## config.mk

```make
export PLATFORM = ihp-sg13g2
export DESIGN_NAME = seq_booth_multiplier
export DESIGN_NICKNAME = d
export VERILOG_FILES = /design/src/rtl/seq_booth_multiplier.sv
export SDC_FILE = /design/constraint.sdc
export NUM_CORES = 1
export LEC_CHECK = 0
export BUFFER_PORTS_ARGS = -buffer_cell sg13g2_buf_2
export CAP_MARGIN = 20
export CORE_ASPECT_RATIO = 0.8
export CORE_MARGIN = 20
export CORE_UTILIZATION = 40
export CTS_BUF_LIST = sg13g2_buf_4 sg13g2_buf_8
export CTS_CLUSTER_SIZE = 4
export DETAILED_ROUTE_END_ITERATION = 8
export PLACE_DENSITY = 0.57
export SLEW_MARGIN = 30
export SYNTH_ARGS = -nofsm -noshare
export SYNTH_HDL_FRONTEND = slang
export SYNTH_SLANG_ARGS = --single-unit
```

## constraint.sdc

```tcl
create_clock -name clk -period 4.2 [get_ports clk]
set_input_delay 0.84 -clock clk [delete_from_list [all_inputs] [get_ports clk]]
set_output_delay 0.84 -clock clk [all_outputs]
set_load 0.01 [all_outputs]
```

## src/rtl/seq_booth_multiplier.sv

```systemverilog
// Iterative radix-4 Booth multiplier: one Booth digit per cycle, WIDTH/2+1 cycles per product.
// Operands are extended by two bits so signed and unsigned modes share one signed datapath.
module seq_booth_multiplier #(
    parameter int WIDTH = 16
) (
    input  logic               clk,
    input  logic               rst,
    input  logic               input_ready,
    input  logic               signed_mode,
    input  logic [WIDTH-1:0]   a,
    input  logic [WIDTH-1:0]   b,
    output logic               busy,
    output logic               output_valid,
    output logic [2*WIDTH-1:0] prod
);

    localparam int ITER = WIDTH / 2 + 1;
    localparam int EXT  = WIDTH + 2;
    localparam int HW   = EXT + 2;
    localparam int CW   = $clog2(ITER + 1);
    localparam logic [CW-1:0] LAST_ITER = CW'(ITER - 1);

    typedef enum logic {
        IDLE = 1'b0,
        CALC = 1'b1
    } state_t;

    state_t          state;
    logic [CW-1:0]   iter_cnt;
    logic [EXT-1:0]  mcand;
    logic [HW-1:0]   acc_hi;
    logic [EXT-1:0]  acc_lo;
    logic            q_m1;

    logic [2:0]      group;
    logic [HW-1:0]   m_ext;
    logic [HW-1:0]   addend;
    logic [HW-1:0]   sum_hi;
    logic [HW-1:0]   next_hi;
    logic [EXT-1:0]  next_lo;
    logic [EXT-1:0]  a_ext;
    logic [EXT-1:0]  b_ext;

    // Unsigned operands get zero-extended, so the signed datapath sees them as positive.
    assign a_ext = {{2{a[WIDTH-1] & signed_mode}}, a};
    assign b_ext = {{2{b[WIDTH-1] & signed_mode}}, b};

    assign group = {acc_lo[1:0], q_m1};
    assign m_ext = {{2{mcand[EXT-1]}}, mcand};

    always_comb begin
        addend = '0;
        case (group)
            3'b001, 3'b010: addend = m_ext;
            3'b011:         addend = m_ext << 1;
            3'b100:         addend = -(m_ext << 1);
            3'b101, 3'b110: addend = -m_ext;
            default:        addend = '0;
        endcase
    end

    assign sum_hi = acc_hi + addend;

    // Arithmetic shift of the whole {hi, lo} accumulator by one Booth digit.
    assign next_hi = {{2{sum_hi[HW-1]}}, sum_hi[HW-1:2]};
    assign next_lo = {sum_hi[1:0], acc_lo[EXT-1:2]};

    always_ff @(posedge clk) begin
        if (rst) begin
            state        <= IDLE;
            busy         <= 1'b0;
            output_valid <= 1'b0;
            prod         <= '0;
            iter_cnt     <= '0;
            mcand        <= '0;
            acc_hi       <= '0;
            acc_lo       <= '0;
            q_m1         <= 1'b0;
        end else begin
            case (state)
                IDLE: begin
                    output_valid <= 1'b0;
                    if (input_ready) begin
                        mcand    <= a_ext;
                        acc_lo   <= b_ext;
                        acc_hi   <= '0;
                        q_m1     <= 1'b0;
                        iter_cnt <= '0;
                        busy     <= 1'b1;
                        state    <= CALC;
                    end
                end
                CALC: begin
                    acc_hi <= next_hi;
                    acc_lo <= next_lo;
                    q_m1   <= acc_lo[1];
                    if (iter_cnt == LAST_ITER) begin
                        // After the last digit the multiplier bits are fully shifted out.
                        prod         <= {next_hi[WIDTH-3:0], next_lo};
                        output_valid <= 1'b1;
                        busy         <= 1'b0;
                        iter_cnt     <= '0;
                        state        <= IDLE;
                    end else begin
                        iter_cnt <= iter_cnt + CW'(1);
                    end
                end
                default: begin
                    state <= IDLE;
                    busy  <= 1'b0;
                end
            endcase
        end
    end

endmodule
```

Word level (Yosys, flattened, before mapping)
Cells that the tools add are included.
Widths: inputs -> output; s select.
- register bits after elaboration: 95
- eq/ne operators: 9
- bitwise logic cells: 3
- add/subtract/negate cells: 4
- muxes and demuxes: 18
- reduce and logical (&&, ||, !) cells: 5
- operator list (kind ; count):
    $pmux 20 s4 ; 1
    $neg 20->20 ; 2
    $pmux 20 s2 ; 1
    $pmux 18 s2 ; 1
    $add 20x20->20 ; 1
    $mux 20 ; 1
    $mux 18 ; 1
    $eq 3x3->1 const B ; 3
    $mux 4 ; 2
    $pmux 1 s2 ; 4
    $pmux 4 s2 ; 1
    $eq 3x2->1 const B ; 2
    $mux 1 ; 6
    $reduce_and 2->1 ; 3
    $add 4x1->4 const B ; 1
    $eq 4x4->1 const B ; 1
    $reduce_or 2->1 ; 2
    $eq 3x1->1 const B ; 1
    $and 1x1->1 ; 2
    $ne 2x1->1 const B ; 1
    $ne 2x2->1 const B ; 1
    $not 1->1 ; 1

Depth between registers and ports, before layout
Gate-level depths: netlist of the first run.
- depth in word-level cells: 5
- gate-level depth with buffers: 19

Worst setup path before layout of the first run
Ideal clock, no wire load.
- path kind: register -> register
- start: reg mcand[0]
- end: reg acc_hi[15]
- slack: 1.706 ns
- data arrival time: 2.374 ns
- cell stages (with the launch flop): 18
- required time: 4.081 ns
- setup time: 0.119 ns
- clock period less this slack: 2.494 ns
- cells stage by stage: dfrbpq_1 > buf_16 > nor4_2 > buf_8 > nand4_1 > a21oi_2 > nor3_1 > a221oi_1 > o21ai_1 > a221oi_1 > a221oi_1 > or3_1 > a22oi_1 > a21o_1 > buf_8 > nand4_1 > a21oi_1 > nand3b_1
- cells in the longest elaborated chain, start to end: 4
- elaborated cells between the ends (all ways): 5
- ends and longest elaborated chain (item ; line ; RTL):
    start, declared ; 30 ; logic [EXT-1:0] mcand;
    start signal, assigned ; 84 ; mcand <= a_ext;
    $neg 20->20 (on tied branches) ; 57, 56 ;
    $pmux 20 s4 (*) ; 53 ; case (group)
    $add 20x20->20 (*) ; 62 ; assign sum_hi = acc_hi + addend;
    $pmux 20 s2 (*) ; 80 ; case (state)
    end signal, assigned ; 94 ; acc_hi <= next_hi;
    end, declared ; 31 ; logic [HW-1:0] acc_hi;
Every way passes the cells marked *; elsewhere a longest branch is shown, timed or not.
A chain may end at the register's enable or synchronous reset.

Worst setup path in the final report of the first run
- start: reg q_m1
- end: reg acc_hi[15]
- cells in the longest elaborated chain, start to end: 5
- elaborated cells between the ends (all ways): 11
- ends and longest elaborated chain (item ; line ; RTL):
    start, declared ; 33 ; logic q_m1;
    start signal, assigned ; 96 ; q_m1 <= acc_lo[1];
    $eq 3x3->1 (tied with other cells) ; 53 ;
    $reduce_or 2->1 ; 53 ;
    $pmux 20 s4 (*) ; 53 ;
    $add 20x20->20 (*) ; 62 ;
    $pmux 20 s2 (*) ; 80 ;
Marks and branches as above.

==> flow_metrics.py, run 1 <==
metrics = {
    "die": {
        "io_pins": 70,
        "core_sq_mm": 0.0267,
        "die_w_microns": 226,
        "taps": 0,
        "placementRows": 38,
        "dieArea_sq_mm": 0.0427,
        "fp.dieH_microns": 189,
        "start_util_pct": 41.5,
    },
    "sta": {
        "drv_fanout": 1,
        "max_freq_ghz": 0.322,
        "fin_crit_ns": 3.11,
        "hold_viol": 0,
        "tns_ns": 0,
        "relSlewSlack_pct": 81.0,
        "maxSlewViolCount": 0,
        "grt_setup_unrepaired": "false",
        "setup_slack_ns": 1.09,
        "period_share_pct": 74.0,
        "setup_viol": 0,
        "skew_ns": 0.00530,
        "tightest_slew_ns": 0.475,
    },
    "clocking": {
        "postCtsSetupRepairBufs": 0,
        "ctsHoldBuffers": 0,
        "cts_buffers": 17,
        "clk_latency_ns": 0.24,
        "cts_max_level": 4,
        "clk_pin_slew_worst_paths_ns": 0.03,
        "cts_tree": "done",
        "cts.path.max_buffers": 2,
        "cts_sinks": 92,
        "root_buffer": "buf_8",
        "post_cts_resized": 0,
    },
    "global_routing": {
        "grt_pass1_wl_microns": 36900,
        "first_global_vias": 5968,
        "busiest_layer": "Metal2",
        "metal4_usage_pct": 0,
        "grtUsageTotal_pct": 7.34,
        "gr-usage-metal3_pct": 12.9,
        "overflow": 0,
        "grtUsagemetal2_pct": 16.9,
        "grt_max_degree": 17,
        "antenna_found_initial": 0,
    },
    "drt": {
        "ant_nets": 0,
        "wl_microns": 23000,
        "wl_metal3_microns": 10900,
        "viasPerCell": 5.75,
        "metal4_wirelength_microns": 460,
        "drt-pass1-iter-count": 4,
        "wl_per_cell_microns": 23.3,
        "metal2_length_microns": 11700,
        "drt_first_iter_violations": 271,
        "vias": 5673,
        "drc": 0,
    },
    "synth": {
        "ys_types": 36,
        "synth.area.top_cells": "dfrbpq_1 41%, a21oi_1 7.7%, nand2_1 6.8%, nor2_1 4.3%, a22oi_1 4.1%",
        "syn_area_per_cell_sq_um": 13.6,
        "yosysWarnings": 1,
        "synth_area_leader_cell": "dfrbpq_1",
        "synthTopCellsByCount": "104 x nand2_1, 94 x a21oi_1, 92 x dfrbpq_1",
        "synth_ff_type": "dfrbpq_1",
        "syn_inst": 812,
        "yosysMostFrequentCell": "nand2_1",
        "synth_area_sq_mm": 0.0111,
        "synth.top_cell.area_share_pct": 40.7,
        "ys_ff_latch": 92,
        "seq_area_frac_synth_pct": 40.7,
    },
    "placement": {
        "numPortBuffers": 69,
        "detailedPlace.worstSlack_ns": 1.15,
        "gp_congestion": 0.494,
        "hpwl_microns": 18200,
    },
    "setup_path": {
        "start_kind": "register",
        "crit_required_ns": 4.32,
        "cp.arrival_ns": 3.22,
        "worstSetupPathType": "register to register",
        "critPathMaxFanout": 8,
        "end_kind": "register",
    },
    "cells_and_area": {
        "drive_gt1_share_pct": 9.42,
        "layout.nets": 1021,
        "utilization_pct": 47.2,
        "area.growth.synth_to_final_pct": 13.8,
        "antennaDiodeCount": 0,
    },
    "pwr": {
        "ir_worst_vdd_mv": 1.90,
        "leakagePower_nw": 912,
        "power_density_mw_per_mm2": 157,
    },
    "run": {
        "drv_cap": 0,
    },
    "run_status": {
        "violations": "fanout limit",
        "status": "finished with violations",
    },
    "worst_hold_path": {
        "hold_class": "register to register",
    },
}
## registers in the layout (all words and copies together) (netlist names)
signal	flops
prod	32
busy	1
acc_hi	17
output_valid	1
q_m1	1
state	1
iter_cnt	4
acc_lo	18
mcand	17
## metal layers
metal	vias up	part of all wire, %
Metal1	3083	-
Metal2	2515	51
Metal3	75	47
Metal4	0	2.0
Metal5	-	0
## cells in the final DEF (no fill, tap or decap), drive strengths merged, types with 4 or more instances in the layout
| cell | count |
|---|---|
| a21o | 11 |
| a21oi | 95 |
| a221oi | 18 |
| a22oi | 42 |
| and2 | 15 |
| and3 | 4 |
| buf | 155 |
| dfrbpq | 92 |
| inv | 67 |
| nand2 | 104 |
| nand2b | 21 |
| nand3 | 20 |
| nand3b | 7 |
| nand4 | 10 |
| nor2 | 66 |
| nor2b | 23 |
| nor3 | 32 |
| nor4 | 12 |
| o21ai | 50 |
| or2 | 10 |
| or3 | 5 |
| or4 | 4 |
| tiehi | 92 |
| xnor2 | 23 |
| xor2 | 6 |
## through the flow
| stage | area [sq um] | total power [mW] | hold slack, ns | cells |
|---|---|---|---|---|
| CTS | 12600 | 1.99 | 0.299 | 987 |
| detailed placement | 12200 | 1.45 | 0.288 | 966 |
| global placement | 12200 | 1.45 | 0.278 | 966 |
| floorplan | 11700 | 1.40 | 0.288 | 903 |
| finish | 12600 | 1.97 | 0.296 | 987 |
| global route | 12600 | 2.05 | 0.311 | 987 |
## path summary, 6_finish.rpt
path                     startpoint                      end  slack, ns  depth (start not counted)
max               q_m1$_SDFFE_PP0P_  acc_hi[15]$_SDFFE_PP0P_       1.09                         15
min          mcand[15]$_SDFFE_PP0P_   mcand[15]$_SDFFE_PP0P_       0.30                          2
min reg2reg  mcand[15]$_SDFFE_PP0P_   mcand[15]$_SDFFE_PP0P_       0.30                          2
max reg2reg       q_m1$_SDFFE_PP0P_  acc_hi[15]$_SDFFE_PP0P_       1.09                         15
## worst max-delay path, stage by stage (launching register included)
cell and delay (ns):
dfrbpq_1 0.26, buf_1 0.22, xor2_1 0.40, and3_2 0.25
nand2_1 0.05, a221oi_1 0.19, or4_1 0.15, a21oi_1 0.09
a221oi_1 0.32, a221oi_1 0.19, or3_1 0.18, a22oi_1 0.16
a21o_1 0.17, nand4_1 0.16, a21oi_1 0.11, nand3b_1 0.08
## power breakdown
| group | internal (mW) | switching (mW) |
|---|---|---|
| clock network | 0.298 | 0.230 |
| registers | 1.22 | 0.0172 |
| logic | 0.0746 | 0.134 |
| total | 1.59 | 0.381 |
## kinds of logic after synthesis
logic type	Yosys count	share of synthesized area, %
other	1	0.0656
XOR/XNOR	29	3.80
buffers and inverters	138	9.29
AND/OR/NAND/NOR	334	26.1
multiplexers	2	0.328
AO/OA/AOI/OAI	216	19.7
flip-flops	92	40.7
## area by class of cell
class                      count  area [sq um]
tie                           92           668
sequential                    92          4510
clock buffer                  17           401
timing repair buffer         138          1130
inverter                      63           343
multi-input combinational    581          5530
clock inverter                 4          21.8
fill                        1703         14100
Power figures use the tool's default switching activity.
==> run 2, diff against run 1 <==
==> constraint.sdc (replaced) <==
create_clock -name clk -period 2.9 [get_ports clk]
set_input_delay 0.58 -clock clk [delete_from_list [all_inputs] [get_ports clk]]
set_output_delay 0.58 -clock clk [all_outputs]
set_load 0.01 [all_outputs]
==> run 2 against run 1 <==
  * Largest power group unchanged
  * Cell area grew 0.85%
  * Highest routed layer is now Metal5
  * Via count shrank 0.23%
  * The flow still finishes with violations (fanout limit)
  * Worst setup slack lost 0.91 ns
  * Flip-flop and latch count is the same
  * Final cell count grew 1.4%
  * Utilization grew 0.40 points
  * Critical path depth grew 2
==> flow_metrics.py, run 2 (synthesized netlist as in run 1, its figures left out) <==
metrics = {
    "drt": {
        "drc": 0,
        "drt-pass1-iter-count": 4,
        "wl_microns": 22800,
        "wl_metal3_microns": 10800,
        "viasPerCell": 5.65,
        "metal4_wirelength_microns": 341,
        "drt_first_iter_violations": 249,
        "vias": 5660,
        "metal2_length_microns": 11600,
        "wl_per_cell_microns": 22.7,
        "ant_nets": 0,
    },
    "die": {
        "dieArea_sq_mm": 0.0427,
        "taps": 0,
        "placementRows": 38,
        "start_util_pct": 41.5,
        "fp.dieH_microns": 189,
        "io_pins": 70,
        "core_sq_mm": 0.0267,
        "die_w_microns": 226,
    },
    "cells_and_area": {
        "top_register": "prod",
        "mostFrequentLayoutCells": "104 x nand2_1, 94 x a21oi_1, 92 x dfrbpq_1, 92 x tiehi, 80 x buf_1",
        "top_regs": "prod (32), acc_lo (18)",
        "drive_gt1_share_pct": 9.59,
        "largest_reg_flops": 32,
        "layout.nets": 1035,
        "area.growth.synth_to_final_pct": 14.7,
        "layoutNonFillerInstCount": 1001,
        "final_common_cell": "nand2_1",
        "antennaDiodeCount": 0,
    },
    "setup_path": {
        "cp_slowest_cell": "dfrbpq_1",
        "end_kind": "register",
        "start_kind": "register",
        "cpMostUsedCell": "o21ai_1",
        "slowest_delay_ns": 0.26,
        "rrSetupSlack_ns": 0.19,
        "crit_path_cell_trace": "buf_1 -> nand3b_1 -> buf_1 -> nor2_1 -> or3_1 -> o21ai_1 -> a221oi_1 -> o21ai_1 -> a221oi_1 -> buf_2 -> o21ai_1 -> or3_1 -> a22oi_1 -> a21o_1 -> nand4_1 -> a21oi_1 -> nand3b_1",
        "critPathMaxFanout": 8,
        "crit_required_ns": 3.02,
        "worstReg2RegStart": "q_m1$_SDFFE_PP0P_",
        "worstSetupPathType": "register to register",
        "cp.arrival_ns": 2.83,
        "crit_start": "q_m1$_SDFFE_PP0P_",
    },
    "pwr": {
        "power_density_mw_per_mm2": 225,
        "pwr-share-comb_pct": 10.7,
        "power.switching_uw": 551,
        "netSwitchingFraction_pct": 19.3,
        "power.share.sequential_pct": 62.6,
        "ir_worst_vdd_mv": 4.80,
        "internal_power_mw": 2.31,
        "leakagePower_nw": 906,
        "p_clk_share_pct": 26.7,
    },
    "sta": {
        "hold_viol": 0,
        "max_freq_ghz": 0.369,
        "relSlewSlack_pct": 83.7,
        "tns_ns": 0,
        "setup_viol": 0,
        "drv_fanout": 1,
        "period_share_pct": 93.5,
        "tightest_slew_ns": 0.409,
        "fin_crit_ns": 2.71,
        "maxSlewViolCount": 0,
        "grt_setup_unrepaired": "false",
        "skew_ns": 0.00574,
    },
    "clocking": {
        "clk_pin_slew_worst_paths_ns": 0.03,
        "cts_tree": "done",
        "cts_sinks": 92,
        "cts.path.max_buffers": 2,
        "cts_max_level": 4,
        "root_buffer": "buf_8",
        "cts_buffers": 17,
        "clk_latency_ns": 0.24,
    },
    "global_routing": {
        "first_global_vias": 5794,
        "grt_pass1_wl_microns": 36000,
        "grt_max_degree": 17,
        "antenna_found_initial": 0,
        "overflow": 0,
        "grtUsageTotal_pct": 7.20,
    },
    "run": {
        "drv_cap": 0,
    },
    "worst_hold_path": {
        "hold_class": "register to register",
        "min_from": "prod[20]$_SDFFE_PP0P_",
    },
    "placement": {
        "numPortBuffers": 69,
        "gp_congestion": 0.493,
        "hpwl_microns": 18100,
        "placed_cells": 976,
    },
    "run_status": {
        "violations": "fanout limit",
        "status": "finished with violations",
    },
}
-- run 2: final cells by class --
class	instances	area, sq um
Fill cell	1705	14000
Multi-Input combinational cell	581	5530
Clock inverter	4	21.8
Timing Repair Buffer	152	1230
Tie cell	92	668
Clock buffer	17	401
Sequential cell	92	4510
Inverter	63	343
-- run 2: per-stage QoR --
step	cell area [sq um]	setup WS (ns)	power [mW]	hold slack [ns]	util, %
after floorplan	11700	0.406	2.03	0.288	-
after global placement	12200	0.261	2.11	0.288	45.9
after detailed placement	12200	0.170	2.11	0.291	45.9
after CTS	12700	0.152	2.88	0.300	47.5
after global routing	12700	0.0290	2.97	0.320	47.6
final	12700	0.189	2.86	0.299	47.6
-- run 2: repair_timing --
| action | CTS | global route |
|---|---|---|
| hold buffers | 0 | 0 |
| gates resized for setup | 0 | 1 |
| setup buffers | 0 | 4 |
| endpoints found under the setup margin | 0 | 4 |
-- run 2: power groups by stage --
stage,clock (mW),combinational (mW),sequential (mW)
after floorplan,0,0.241,1.79
after global placement,0,0.303,1.81
after detailed placement,0,0.302,1.81
after CTS,0.791,0.303,1.79
after global routing,0.834,0.344,1.79
final,0.765,0.305,1.79
-- run 2: routing by layer --
metal	vias up	GRT usage, %	share of wire, %
Metal3	74	12.8	48
Metal5	-	0	0.040
Metal4	2	0	1.5
Metal2	2470	16.3	51
Metal1	3114	-	-
-- run 2: critical path: cells and delay by family, from the launching register on --
family                 cells  cell delay (ns)
flip-flops                 1             0.26
AO/OA/AOI/OAI              8             1.12
buffers and inverters      3             0.47
AND/OR/NAND/NOR            6             0.75
-- run 2: final timing paths --
path / end / cells after the start
max: acc_hi[15]$_SDFFE_PP0P_ / 17
min: prod[20]$_SDFFE_PP0P_ / 2
max reg2reg: acc_hi[15]$_SDFFE_PP0P_ / 17
min reg2reg: prod[20]$_SDFFE_PP0P_ / 2
==> run 3, diff against run 2 <==
--- a/config.mk
+++ b/config.mk
@@ -13,7 +13,7 @@
 export CTS_BUF_LIST = sg13g2_buf_4 sg13g2_buf_8
 export CTS_CLUSTER_SIZE = 4
 export DETAILED_ROUTE_END_ITERATION = 8
-export PLACE_DENSITY = 0.57
+export PLACE_DENSITY_LB_ADDON = 0.2
 export SLEW_MARGIN = 30
 export SYNTH_ARGS = -nofsm -noshare
 export SYNTH_HDL_FRONTEND = slang
==> run 3 against run 2 <==
  * The flow still finishes with violations (fanout limit)
  * Power rose by 0.17%
  * Clock skew up 0.00065 ns
  * Sequential share of layout area decreased by 0.27 points
  * Largest cell class unchanged
  * Hold slack got worse by 0.0016 ns
  * Worst setup slack gained 0.031 ns
  * Global-route usage rose by 0.20 points
  * First-iteration DRC count up 27%
  * Cell area increased by 0.77%
  * Final cell count up 1.1%
  * Combinational power is 2% higher
  * Utilization up 0.37 points
==> flow_metrics.py, run 3 (synthesized netlist as in run 1, its figures left out) <==
metrics = {
    "run_status": {
        "status": "finished with violations",
        "violations": "fanout limit",
    },
    "cells_and_area": {
        "area.growth.synth_to_final_pct": 15.6,
        "mostFrequentLayoutCells": "104 x nand2_1, 94 x a21oi_1, 92 x dfrbpq_1, 92 x tiehi, 88 x buf_1",
        "fin_area_sq_mm": 0.0128,
        "layout.nets": 1046,
        "layoutNonFillerInstCount": 1012,
        "top_register": "prod",
        "antennaDiodeCount": 0,
        "largest_reg_flops": 32,
        "top_regs": "prod (32), acc_lo (18)",
        "final_common_cell": "nand2_1",
        "drive_gt1_share_pct": 9.88,
    },
    "clocking": {
        "cts_tree": "done",
        "cts.path.max_buffers": 2,
        "cts_sinks": 92,
        "clk_pin_slew_worst_paths_ns": 0.03,
        "clk_latency_ns": 0.23,
        "root_buffer": "buf_8",
        "cts_max_level": 4,
        "cts_buffers": 17,
    },
    "die": {
        "taps": 0,
        "start_util_pct": 41.5,
        "placementRows": 38,
        "io_pins": 70,
        "die_w_microns": 226,
        "dieArea_sq_mm": 0.0427,
        "core_sq_mm": 0.0267,
        "fp.dieH_microns": 189,
    },
    "sta": {
        "setup_viol": 0,
        "tns_ns": 0,
        "drv_fanout": 1,
        "period_share_pct": 92.4,
        "maxSlewViolCount": 0,
        "grt_setup_unrepaired": "false",
        "max_freq_ghz": 0.373,
        "relSlewSlack_pct": 84.3,
        "skew_ns": 0.00639,
        "hold_viol": 0,
        "fin_crit_ns": 2.68,
        "tightest_slew_ns": 0.393,
    },
    "pwr": {
        "power.switching_uw": 555,
        "netSwitchingFraction_pct": 19.4,
        "power_density_mw_per_mm2": 224,
        "p_clk_share_pct": 26.6,
        "leakagePower_nw": 902,
        "power.share.sequential_pct": 62.5,
        "ir_worst_vdd_mv": 3.31,
        "pwr-share-comb_pct": 10.8,
        "internal_power_mw": 2.31,
    },
    "run": {
        "drv_cap": 0,
    },
    "global_routing": {
        "grt_pass1_wl_microns": 37500,
        "overflow": 0,
        "grtUsageTotal_pct": 7.40,
        "first_global_vias": 5995,
        "grt_max_degree": 17,
        "antenna_found_initial": 0,
    },
    "drt": {
        "vias": 5728,
        "wl_per_cell_microns": 23.1,
        "ant_nets": 0,
        "drt-pass1-iter-count": 4,
        "drc": 0,
        "drt_first_iter_violations": 316,
        "viasPerCell": 5.66,
        "wl_microns": 23300,
    },
    "placement": {
        "placedInstanceArea_sq_mm": 0.0123,
        "numPortBuffers": 69,
        "hpwl_microns": 18700,
        "placed_cells": 980,
        "gp_congestion": 0.504,
    },
    "worst_hold_path": {
        "worstHoldEndpoint": "mcand[15]$_SDFFE_PP0P_",
        "min_from": "mcand[15]$_SDFFE_PP0P_",
        "hold_depth": 2,
        "hold_class": "register to register",
    },
    "setup_path": {
        "cp.arrival_ns": 2.79,
        "worstReg2RegStart": "mcand[0]$_SDFFE_PP0P_",
        "rr_endpoint": "acc_hi[15]$_SDFFE_PP0P_",
        "crit_start": "mcand[0]$_SDFFE_PP0P_",
        "rrSetupSlack_ns": 0.22,
        "crit_required_ns": 3.01,
        "end_kind": "register",
        "r2r_cells": 17,
        "critPathMaxFanout": 8,
        "start_kind": "register",
        "worstSetupPathType": "register to register",
    },
}
==> run 3: repair_timing <==
item / 4_1_cts / 5_1_grt
setup buffers: 0 / 11
endpoints found under the setup margin: 0 / 7
hold buffers: 0 / 0
resized for setup: 0 / 3
==> run 3: cell type report <==
cell class / instances / area (sq um)
Timing Repair Buffer: 163 / 1320
Sequential cell: 92 / 4510
Tie cell: 92 / 668
Clock inverter: 4 / 21.8
Fill cell: 1703 / 13900
Multi-Input combinational cell: 581 / 5530
Clock buffer: 17 / 401
Inverter: 63 / 343
==> run 3: worst max path at each step <==
stage	cells after the start	slack, ns	endpoint
after global routing	17	0.007	acc_hi[15]$_SDFFE_PP0P_
after floorplan	17	0.41	acc_hi[15]$_SDFFE_PP0P_
after CTS	16	0.10	acc_hi[15]$_SDFFE_PP0P_
final	17	0.22	acc_hi[15]$_SDFFE_PP0P_
after detailed placement	16	0.14	acc_hi[15]$_SDFFE_PP0P_
after global placement	15	0.17	acc_hi[15]$_SDFFE_PP0P_
==> run 3: power groups by stage <==
stage	registers, mW	clock network, mW	logic, mW
final	1.79	0.763	0.311
after global routing	1.79	0.839	0.350
after CTS	1.79	0.789	0.304
after detailed placement	1.81	0	0.302
after global placement	1.81	0	0.302
after floorplan	1.79	0	0.241
==> run 3: critical path: stages, from the launching register on <==
cell and delay, ns:
dfrbpq_1 0.21, buf_1 0.15, buf_2 0.14, nand2b_1 0.13, nor3_1 0.14, o21ai_1 0.14, a221oi_1 0.20, or4_1 0.15
a21oi_1 0.08, a221oi_1 0.14, buf_2 0.13, o21ai_1 0.11, or3_1 0.17, a22oi_1 0.15, a21o_1 0.16, nand4_1 0.15
a21oi_1 0.11, nand3b_1 0.08
==> run 3: through the flow <==
step	setup WS (ns)	total power [mW]	utilization (%)	hold slack, ns
after detailed placement	0.142	2.11	46.0	0.292
after floorplan	0.406	2.03	-	0.288
after global routing	0.00682	2.98	48.0	0.319
final	0.219	2.86	48.0	0.297
after CTS	0.101	2.88	47.6	0.302
after global placement	0.170	2.11	46.0	0.285
==> run 3: per-layer routing <==
| metal | part of all wire (%) | global-route usage (%) | vias up | wire (microns) |
|---|---|---|---|---|
| Metal2 | 52 | 17.1 | 2499 | 12100 |
| Metal4 | 2.1 | 0 | 2 | 501 |
| Metal1 | - | - | 3140 | - |
| Metal3 | 46 | 12.9 | 87 | 10800 |
| Metal5 | 0.043 | 0 | - | 10 |
